`config.mk`:
```
export PLATFORM = ihp-sg13g2
export DESIGN_NAME = pipe_stage_ctrl_flat
export DESIGN_NICKNAME = d
export VERILOG_FILES = /design/src/rtl/pipe_ctrl_pkg.sv /design/src/rtl/pipe_stage_ctrl_if.sv /design/src/rtl/pipe_data_reg.sv /design/src/rtl/pipe_stage_ctrl.sv /design/src/flat_wrapper.sv
export SDC_FILE = /design/constraint.sdc
export NUM_CORES = 1
export LEC_CHECK = 0
export ABC_AREA = 1
export BUFFER_PORTS_ARGS = -buffer_cell sg13g2_buf_2
export CAP_MARGIN = 20
export CORE_UTILIZATION = 50
export CTS_CLUSTER_SIZE = 5
export DETAILED_ROUTE_END_ITERATION = 8
export HOLD_SLACK_MARGIN = 0.06
export MAX_ROUTING_LAYER = Metal4
export PLACE_DENSITY_LB_ADDON = 0.3
export SYNTH_ARGS = -nofsm -noshare
export SYNTH_HDL_FRONTEND = slang
export SYNTH_SLANG_ARGS = --single-unit
```
`constraint.sdc`:
```
create_clock -name clk -period 1.4 [get_ports clk]
set_input_delay 0.28 -clock clk [delete_from_list [all_inputs] [get_ports clk]]
set_output_delay 0.28 -clock clk [all_outputs]
set_load 0.005 [all_outputs]
```
`src/rtl/pipe_ctrl_pkg.sv`:
```
// Shared types and defaults for the controlled pipeline stage.
package pipe_ctrl_pkg;

    localparam int DATA_W         = 20;
    localparam int HOLD_W_DEFAULT = 4;

    typedef enum logic [1:0] {
        ST_EMPTY = 2'd0,
        ST_BUSY  = 2'd1,
        ST_FULL  = 2'd2
    } state_t;

endpackage

```
`src/rtl/pipe_stage_ctrl_if.sv`:
```
// Handshake, data and control bundle between a pipeline stage and its neighbours.
interface pipe_stage_ctrl_if #(
    parameter int WIDTH  = 20,
    parameter int HOLD_W = 4
);
    logic              in_valid;
    logic              in_ready;
    logic [WIDTH-1:0]  in_data;
    logic              out_valid;
    logic              out_ready;
    logic [WIDTH-1:0]  out_data;
    logic              flush;
    logic              hold_req;
    logic [HOLD_W-1:0] hold_cycles;
    logic [1:0]        count;
    logic              hold_active;

    // Side that drives words and control into the stage
    modport master (
        output in_valid, in_data, out_ready, flush, hold_req, hold_cycles,
        input  in_ready, out_valid, out_data, count, hold_active
    );

    // The stage itself
    modport slave (
        input  in_valid, in_data, out_ready, flush, hold_req, hold_cycles,
        output in_ready, out_valid, out_data, count, hold_active
    );
endinterface

```
`src/rtl/pipe_data_reg.sv`:
```
// Plain WIDTH-bit data register with load enable, cleared by reset.
module pipe_data_reg #(
    parameter int WIDTH = 20
) (
    input  logic             clk,
    input  logic             rst_n,
    input  logic             i_load,
    input  logic [WIDTH-1:0] i_d,
    output logic [WIDTH-1:0] o_q
);
    logic [WIDTH-1:0] r_q;

    // Capture the input word when load is asserted
    always_ff @(posedge clk or negedge rst_n) begin
        if (!rst_n) begin
            r_q <= '0;
        end else if (i_load) begin
            r_q <= i_d;
        end
    end

    assign o_q = r_q;
endmodule

```
`src/rtl/pipe_stage_ctrl.sv`:
```
// Pipeline stage with valid/ready handshake, one-entry skid buffer,
// synchronous flush and a programmable output hold.
//
//   state    | meaning
//   ---------+-------------------------------------------
//   ST_EMPTY | no word held
//   ST_BUSY  | main register holds one word
//   ST_FULL  | main holds the older word, skid the newer
module pipe_stage_ctrl
    import pipe_ctrl_pkg::*;
#(
    parameter int WIDTH  = DATA_W,
    parameter int HOLD_W = HOLD_W_DEFAULT
) (
    input  logic                 clk,
    input  logic                 rst_n,
    pipe_stage_ctrl_if.slave     bus
);
    state_t            r_state;
    logic [HOLD_W-1:0] r_hold_cnt;

    logic              w_hold_zero;
    logic              w_in_ready;
    logic              w_out_valid;
    logic              w_push;
    logic              w_pop;
    logic              w_main_load;
    logic              w_skid_load;
    logic [WIDTH-1:0]  w_main_d;
    logic [WIDTH-1:0]  w_main_q;
    logic [WIDTH-1:0]  w_skid_q;

    // Handshake qualifiers decoded from registers only, so in_ready has no
    // path from out_ready.
    assign w_hold_zero = (r_hold_cnt == '0);
    assign w_in_ready  = (r_state != ST_FULL);
    assign w_out_valid = (r_state != ST_EMPTY) && w_hold_zero;
    assign w_push      = bus.in_valid && w_in_ready;
    assign w_pop       = w_out_valid && bus.out_ready;

    // Main takes the skid word when draining from FULL, otherwise the input.
    // Flush suppresses every load; the data left behind is don't-care.
    assign w_main_load = !bus.flush &&
                         (((r_state == ST_EMPTY) && w_push) ||
                          ((r_state == ST_BUSY)  && w_push && w_pop) ||
                          ((r_state == ST_FULL)  && w_pop));
    assign w_skid_load = !bus.flush && (r_state == ST_BUSY) && w_push && !w_pop;
    assign w_main_d    = (r_state == ST_FULL) ? w_skid_q : bus.in_data;

    pipe_data_reg #(.WIDTH(WIDTH)) u_main_reg (
        .clk    (clk),
        .rst_n  (rst_n),
        .i_load (w_main_load),
        .i_d    (w_main_d),
        .o_q    (w_main_q)
    );

    pipe_data_reg #(.WIDTH(WIDTH)) u_skid_reg (
        .clk    (clk),
        .rst_n  (rst_n),
        .i_load (w_skid_load),
        .i_d    (bus.in_data),
        .o_q    (w_skid_q)
    );

    // Occupancy FSM; flush overrides any handshake in the same cycle
    always_ff @(posedge clk or negedge rst_n) begin
        if (!rst_n) begin
            r_state <= ST_EMPTY;
        end else if (bus.flush) begin
            r_state <= ST_EMPTY;
        end else begin
            case (r_state)
                ST_EMPTY: if (w_push) r_state <= ST_BUSY;
                ST_BUSY: begin
                    if (w_push && !w_pop)      r_state <= ST_FULL;
                    else if (!w_push && w_pop) r_state <= ST_EMPTY;
                end
                ST_FULL:  if (w_pop) r_state <= ST_BUSY;
                default:  r_state <= ST_EMPTY;
            endcase
        end
    end

    // Hold down-counter; a request while counting is dropped, not queued
    always_ff @(posedge clk or negedge rst_n) begin
        if (!rst_n) begin
            r_hold_cnt <= '0;
        end else if (bus.flush) begin
            r_hold_cnt <= '0;
        end else if (!w_hold_zero) begin
            r_hold_cnt <= r_hold_cnt - {{(HOLD_W-1){1'b0}}, 1'b1};
        end else if (bus.hold_req) begin
            r_hold_cnt <= bus.hold_cycles;
        end
    end

    assign bus.in_ready    = w_in_ready;
    assign bus.out_valid   = w_out_valid;
    assign bus.out_data    = w_main_q;
    assign bus.hold_active = !w_hold_zero;
    assign bus.count       = (r_state == ST_FULL) ? 2'd2 :
                             (r_state == ST_BUSY) ? 2'd1 : 2'd0;
endmodule

```
`src/flat_wrapper.sv`:
```
// flat-port wrapper written by rule: the top's interface ports become plain ports
module pipe_stage_ctrl_flat import pipe_ctrl_pkg::*;
#(
    parameter int WIDTH  = DATA_W,
    parameter int HOLD_W = HOLD_W_DEFAULT
)
  (clk, rst_n, bus_in_valid, bus_in_data, bus_out_ready, bus_flush, bus_hold_req, bus_hold_cycles, bus_in_ready, bus_out_valid, bus_out_data, bus_count, bus_hold_active);
  pipe_stage_ctrl_if #(.WIDTH(WIDTH), .HOLD_W(HOLD_W)) bus_i ();
  input  logic clk;
  input  logic rst_n;
  input wire logic [$bits(bus_i.in_valid)-1:0] bus_in_valid;
  input wire logic [$bits(bus_i.in_data)-1:0] bus_in_data;
  input wire logic [$bits(bus_i.out_ready)-1:0] bus_out_ready;
  input wire logic [$bits(bus_i.flush)-1:0] bus_flush;
  input wire logic [$bits(bus_i.hold_req)-1:0] bus_hold_req;
  input wire logic [$bits(bus_i.hold_cycles)-1:0] bus_hold_cycles;
  output wire logic [$bits(bus_i.in_ready)-1:0] bus_in_ready;
  output wire logic [$bits(bus_i.out_valid)-1:0] bus_out_valid;
  output wire logic [$bits(bus_i.out_data)-1:0] bus_out_data;
  output wire logic [$bits(bus_i.count)-1:0] bus_count;
  output wire logic [$bits(bus_i.hold_active)-1:0] bus_hold_active;
  assign bus_i.in_valid = bus_in_valid;
  assign bus_i.in_data = bus_in_data;
  assign bus_i.out_ready = bus_out_ready;
  assign bus_i.flush = bus_flush;
  assign bus_i.hold_req = bus_hold_req;
  assign bus_i.hold_cycles = bus_hold_cycles;
  assign bus_in_ready = bus_i.in_ready;
  assign bus_out_valid = bus_i.out_valid;
  assign bus_out_data = bus_i.out_data;
  assign bus_count = bus_i.count;
  assign bus_hold_active = bus_i.hold_active;
  pipe_stage_ctrl #(.WIDTH(WIDTH), .HOLD_W(HOLD_W)) u_core (.clk(clk), .rst_n(rst_n), .bus(bus_i));
endmodule
```
Yosys cells after proc, flatten, opt, wreduce, memory -nomap -nowiden
Index checks and enable logic that the tools add are counted.
{"block": "classes", "n_reduce_logical": 23, "eq_ne": 7, "muxes": 12, "addsub": 1}
{"operator": "20-bit 2-to-1 mux", "n": 1}
{"operator": "1-bit logical AND", "n": 13}
{"operator": "2-bit 2-to-1 mux", "n": 6}
{"operator": "4-bit 2-to-1 mux", "n": 3}
{"operator": "3-bit by 2-bit inequality test with 1-bit output (second input constant)", "n": 2}
{"operator": "2-bit case mux with 3 select lines", "n": 1}
{"operator": "1-bit zero test", "n": 4}
{"operator": "4-bit zero test", "n": 1}
{"operator": "4-bit inequality test (second input constant)", "n": 1}
{"operator": "4-bit by 1-bit subtractor with 4-bit output (second input constant)", "n": 1}
{"operator": "3-bit inequality test (second input constant)", "n": 1}
{"operator": "3-bit AND reduction", "n": 1}
{"operator": "2-bit by 1-bit equality test with 1-bit output (second input constant)", "n": 1}
{"operator": "2-bit equality test (second input constant)", "n": 1}
{"operator": "2-bit zero test", "n": 1}
{"operator": "1-bit logical OR", "n": 2}
{"operator": "2-bit inequality test (second input constant)", "n": 1}
{"operator": "2-bit nonzero test", "n": 1}
{"operator": "1-bit 2-to-1 mux", "n": 1}
{"block": "word_totals", "wordCells": 47, "ff_bits": 46, "input_bits": 30, "out_inout_bits": 25}

Depth between registers and ports, before layout
{"block": "depth", "word_depth": 8, "ltp_mapped": 9, "depth_no_buf": 9}

Hierarchy
Synthesis repeated with hierarchy kept, for this count alone.
{"block": "unflattened", "hier_cells": 248, "area_unflattened_um2": 4512.4}
{"module": "pipe_data_reg", "n_inst": 2, "area_per_inst_um2": 1720.1, "cells_per_inst": 85, "seq_area_each_um2": 979.8}
{"module": "pipe_stage_ctrl", "n_inst": 1, "area_per_inst_um2": 1072.3, "cells_per_inst": 78, "seq_area_each_um2": 293.9}

Least setup slack after synthesis
OpenSTA, ideal clock, no wires.
{"block": "synth_timing", "path_type": "register to register", "start": "reg u_core.r_hold_cnt[0]", "end": "reg u_core.u_main_reg.r_q[10] (netlist: u_core.u_main_reg.o_q[10])", "path_slack_ns": 0.265, "stages_incl_launch_ff": 9, "t_arrival_ns": 1.008, "t_required_ns": 1.273, "path_buffers": 2, "setup_time_ns": 0.127, "period_less_slack_ns": 1.135, "path_cell_list": "dfrbpq_1 nor2_2 nand3_1 nor2b_2 nand2_2 a21o_1 buf_8 buf_8 o21ai_1"}
{"block": "synth_between", "elab_chain_len": 7, "elab_cells_between_ends": 8, "classes_between": "reduce/logical: 8"}
{"item": "start: declaration", "line": "pipe_stage_ctrl.sv:20", "rtl": "logic [HOLD_W-1:0] r_hold_cnt;"}
{"item": "start signal: assignment", "line": "pipe_stage_ctrl.sv:92", "rtl": "r_hold_cnt <= r_hold_cnt - {{(HOLD_W-1){1'b0}}, 1'b1};"}
{"item": "start signal: assignment", "line": "pipe_stage_ctrl.sv:94", "rtl": "r_hold_cnt <= bus.hold_cycles;"}
{"item": "4-bit zero test *", "line": "pipe_stage_ctrl.sv:35", "rtl": "assign w_hold_zero = (r_hold_cnt == '0);"}
{"item": "1-bit logical AND *", "line": "pipe_stage_ctrl.sv:37", "rtl": "assign w_out_valid = (r_state != ST_EMPTY) && w_hold_zero;"}
{"item": "named net bus_out_valid", "line": "flat_wrapper.sv:18", "rtl": "output wire logic [$bits(bus_i.out_valid)-1:0] bus_out_valid;"}
{"item": "1-bit logical AND *", "line": "pipe_stage_ctrl.sv:39", "rtl": "assign w_pop = w_out_valid && bus.out_ready;"}
{"item": "1-bit logical AND", "line": "pipe_stage_ctrl.sv:45", "rtl": "((r_state == ST_BUSY) && w_push && w_pop) ||"}
{"item": "1-bit logical OR", "line": "pipe_stage_ctrl.sv:44", "rtl": "(((r_state == ST_EMPTY) && w_push) ||"}
{"item": "1-bit logical OR *", "line": "pipe_stage_ctrl.sv:45"}
{"item": "1-bit logical AND *", "line": "pipe_stage_ctrl.sv:43", "rtl": "assign w_main_load = !bus.flush &&"}
{"item": "end signal: assignment", "line": "pipe_data_reg.sv:18", "rtl": "r_q <= i_d;"}
{"item": "end: declaration", "line": "pipe_data_reg.sv:11", "rtl": "logic [WIDTH-1:0] r_q;"}
Mark *: on every way through the listed nets, which the timed path passes. The rest lies on a longest branch.
A chain may end at the register's enable or synchronous reset.

Worst setup path after layout
{"block": "layout_timing", "start": "reg u_core.r_state[0]", "end": "out bus_in_ready"}
{"block": "layout_between", "elab_chain_len": 1}
{"item": "start: declaration", "line": "pipe_stage_ctrl.sv:19", "rtl": "state_t r_state;"}
{"item": "start signal: assignment", "line": "pipe_stage_ctrl.sv:69", "rtl": "r_state <= ST_EMPTY;"}
{"item": "start signal: assignment", "line": "pipe_stage_ctrl.sv:71", "rtl": "r_state <= ST_EMPTY;"}
{"item": "start signal: assignment", "line": "pipe_stage_ctrl.sv:74", "rtl": "ST_EMPTY: if (w_push) r_state <= ST_BUSY;"}
{"item": "2-bit inequality test", "line": "pipe_stage_ctrl.sv:36", "rtl": "assign w_in_ready = (r_state != ST_FULL);"}
{"item": "end: declaration", "line": "flat_wrapper.sv:17", "rtl": "output wire logic [$bits(bus_i.in_ready)-1:0] bus_in_ready;"}
No other way between the ends.

==> out/metrics.yaml <==
rows: 23
max_cap_viol_count: 0
crit_required_ns: 1.12
yosysSeqAreaShare: 0.573
post-cts-setup-buffers: 0
max_freq_mhz: 797
min_period_over_period: 0.897
hold_buffers: 0
synthSimpleGateAreaFrac: 0.168
final_max_slew_viol_count: 0
path_cells: "inv_1 -> nand2_1 -> buf_2 -> buf_2 -> buf_2"
first_iter_violations: 63
wl_metal3_mm: 3.04
dieArea_um2: 15300
cts_tree: "done"
cts-htree-levels: 3
clk_path_buf_depth: 2
ant_nets: 0
ys_seq_elements: 46
clock_skew_ns: 0.00327
start_util: 0.512
place_congestion: 0.627
cts_root_buffer: "buf_4"
grt_pass1_vias: 1887
wl_metal4_um: 35
crit_slowest_cell: "dfrbpq_1"
fin_nets: 360
yosysWarnings: 1
grt_use_total: 0.0909
run_status: "completed"
layout-drive-gt1-share: 0.215
rsz0062_at_grt: "no"
layout_commonest_cell: "nand2_1"
vias: 1789
path_class: "reg -> out"
crit_fanout: 8
grt_max_degree: 9
taps: 0
synth_fp_nets: 277
fp.dieW_um: 124
cp_common_cell: "buf_2"
max-slew-margin-rel: 0.913
synth_comb_area_leader: "simple AND/OR/NAND/NOR gates"
io_buffers: 54
fin_hold_ws_ns: 0.242
wire_per_inst_um: 20.3
ios: 55
cts_resized: 0
first_pass_iters: 4
clk_latency_ns: 0.22
cp.arrival_ns: 0.98
critPathLaunchType: "register"
syn_to_final_growth_pct: 16.8
grt_overflow: 0
cp_top_family: "buffers and inverters"
hold_violations: 0
p_leak_nw: 214
finalWorstSetupSlack_ns: 0.145
core_area_um2: 7680
critPathLaunch: "u_core.r_state[0]"
cts.sinks: 46
finalSetupViolCount: 0
period_needed_ns: 1.26
fill_cells: 433
synth_cells: 247
crit_path_end_kind: "output port"
grt_pass1_wl_mm: 11.3
tightest_slew_ns: 0.218
syn_avg_cell_area_um2: 15.9
cp_slowest_stage_delay_ns: 0.17
netlist_area_um2: 3930
drt-total-wl_mm: 6.69
final_cell_mix: "nand2_1, o21ai_1, buf_2"
drc: 0
wl_metal2_mm: 3.61
dieHeight_um: 124
synthXorXnorAreaFrac: 0.00369
power_mw: 4.24
hp-start: "bus_in_data[10]"
crit_buf_inv: 4
numCtsBuffers: 9
synth_compound_gate_area_share: 0.158
synth_cell_types: 18
path_clk_slew_ns: 0.04
hold_class: "in -> reg"
power.density_nw_per_um2: 923
tns_ns: 0
ir_drop_mv: 7.53
reg2reg_from: "u_core.r_hold_cnt[0]"
hpwl_mm: 5.41
pre_cts_ws_ns: 0.150
synthMuxAreaShare: 0
fanout_violations: 0
grt_antenna_before_repair: 0
via_per_inst: 5.42
antennaDiodeCount: 0
cell usage after synthesis:
cell      number  share of area
buf_16         1          0.012
nor3_1         2         0.0046
o21ai_1       64           0.15
buf_1          4         0.0074
nand2_1       70           0.13
nand2_2        1         0.0028
inv_1         31          0.043
nor2b_1        2         0.0046
buf_2          5          0.012
xor2_1         1         0.0037
a21o_1         1         0.0032
nor2_2         1         0.0028
nor2_1         6          0.011
nor2b_2        1         0.0032
dfrbpq_1      46           0.57
buf_8          4          0.024
a21oi_1        3         0.0069
nand3_1        4         0.0092
routing by layer:
layer	part of all wire	vias to the layer above	GRT usage
Metal1	-	990	-
Metal2	0.54	783	0.166
Metal3	0.45	16	0.103
Metal4	0.0052	0	0
Metal5	0	-	-
final timing paths:
| kind | end | slack, ns | cells after the start |
|---|---|---|---|
| setup / recovery | bus_in_ready | 0.14 | 5 |
| hold reg to reg | u_core.u_main_reg.o_q[13] | 0.29 | 2 |
| max in group asynchronous | u_core.u_skid_reg.o_q[11] | 0.73 | 3 |
| min in group asynchronous | u_core.u_skid_reg.o_q[6] | 0.28 | 1 |
| hold / removal | u_core.u_skid_reg.o_q[10] | 0.24 | 3 |
| setup reg to reg | u_core.u_main_reg.o_q[7] | 0.17 | 7 |
cell type report:
cell class              instances  area (um^2)  share of cell area
clock buffers                   9          131              0.0285
multi-input cells             156         1290               0.282
inverters                      31          169              0.0368
flip-flops and latches         46         2250               0.491
repair buffers                 86          731               0.159
clock inverters                 2         10.9             0.00237
state kept, by name, indices dropped and copies added (netlist names):
signal                 cells
u_core.r_state             2
u_core.u_skid_reg.o_q     20
u_core.u_main_reg.o_q     20
u_core.r_hold_cnt          4
metrics by stage:
stage | instance area (um^2) | std cells | util
3_3_place_gp | 4440 | 319 | 0.579
2_1_floorplan | 3930 | 247 | -
3_5_place_dp | 4440 | 319 | 0.579
5_1_grt | 4590 | 330 | 0.598
4_1_cts | 4580 | 330 | 0.597
6_report | 4590 | 330 | 0.598
where the power goes:
group	switching, mW	internal (mW)	total, mW
sequential	0.201	2.60	2.80
clock	0.272	0.240	0.512
combinational	0.485	0.435	0.920
total	0.957	3.28	4.24
worst register-to-register path: stages (launching register included):
cell and delay (ns):
dfrbpq_1 0.21, nor2_2 0.09, nand3_1 0.11, nor2b_2 0.11, nand2_2 0.09, a21o_1 0.21, buf_1 0.17, o21ai_1 0.12
logic make-up (layout without fill, tap and decap cells):
logic type	count (synthesis)	after routing
buffers and inverters	45	128
DFF	46	46
AOI/OAI and AO/OA	68	68
and+or+nand+nor	87	87
xor gates and xnor gates	1	1
(Power assumes the default switching activity.)
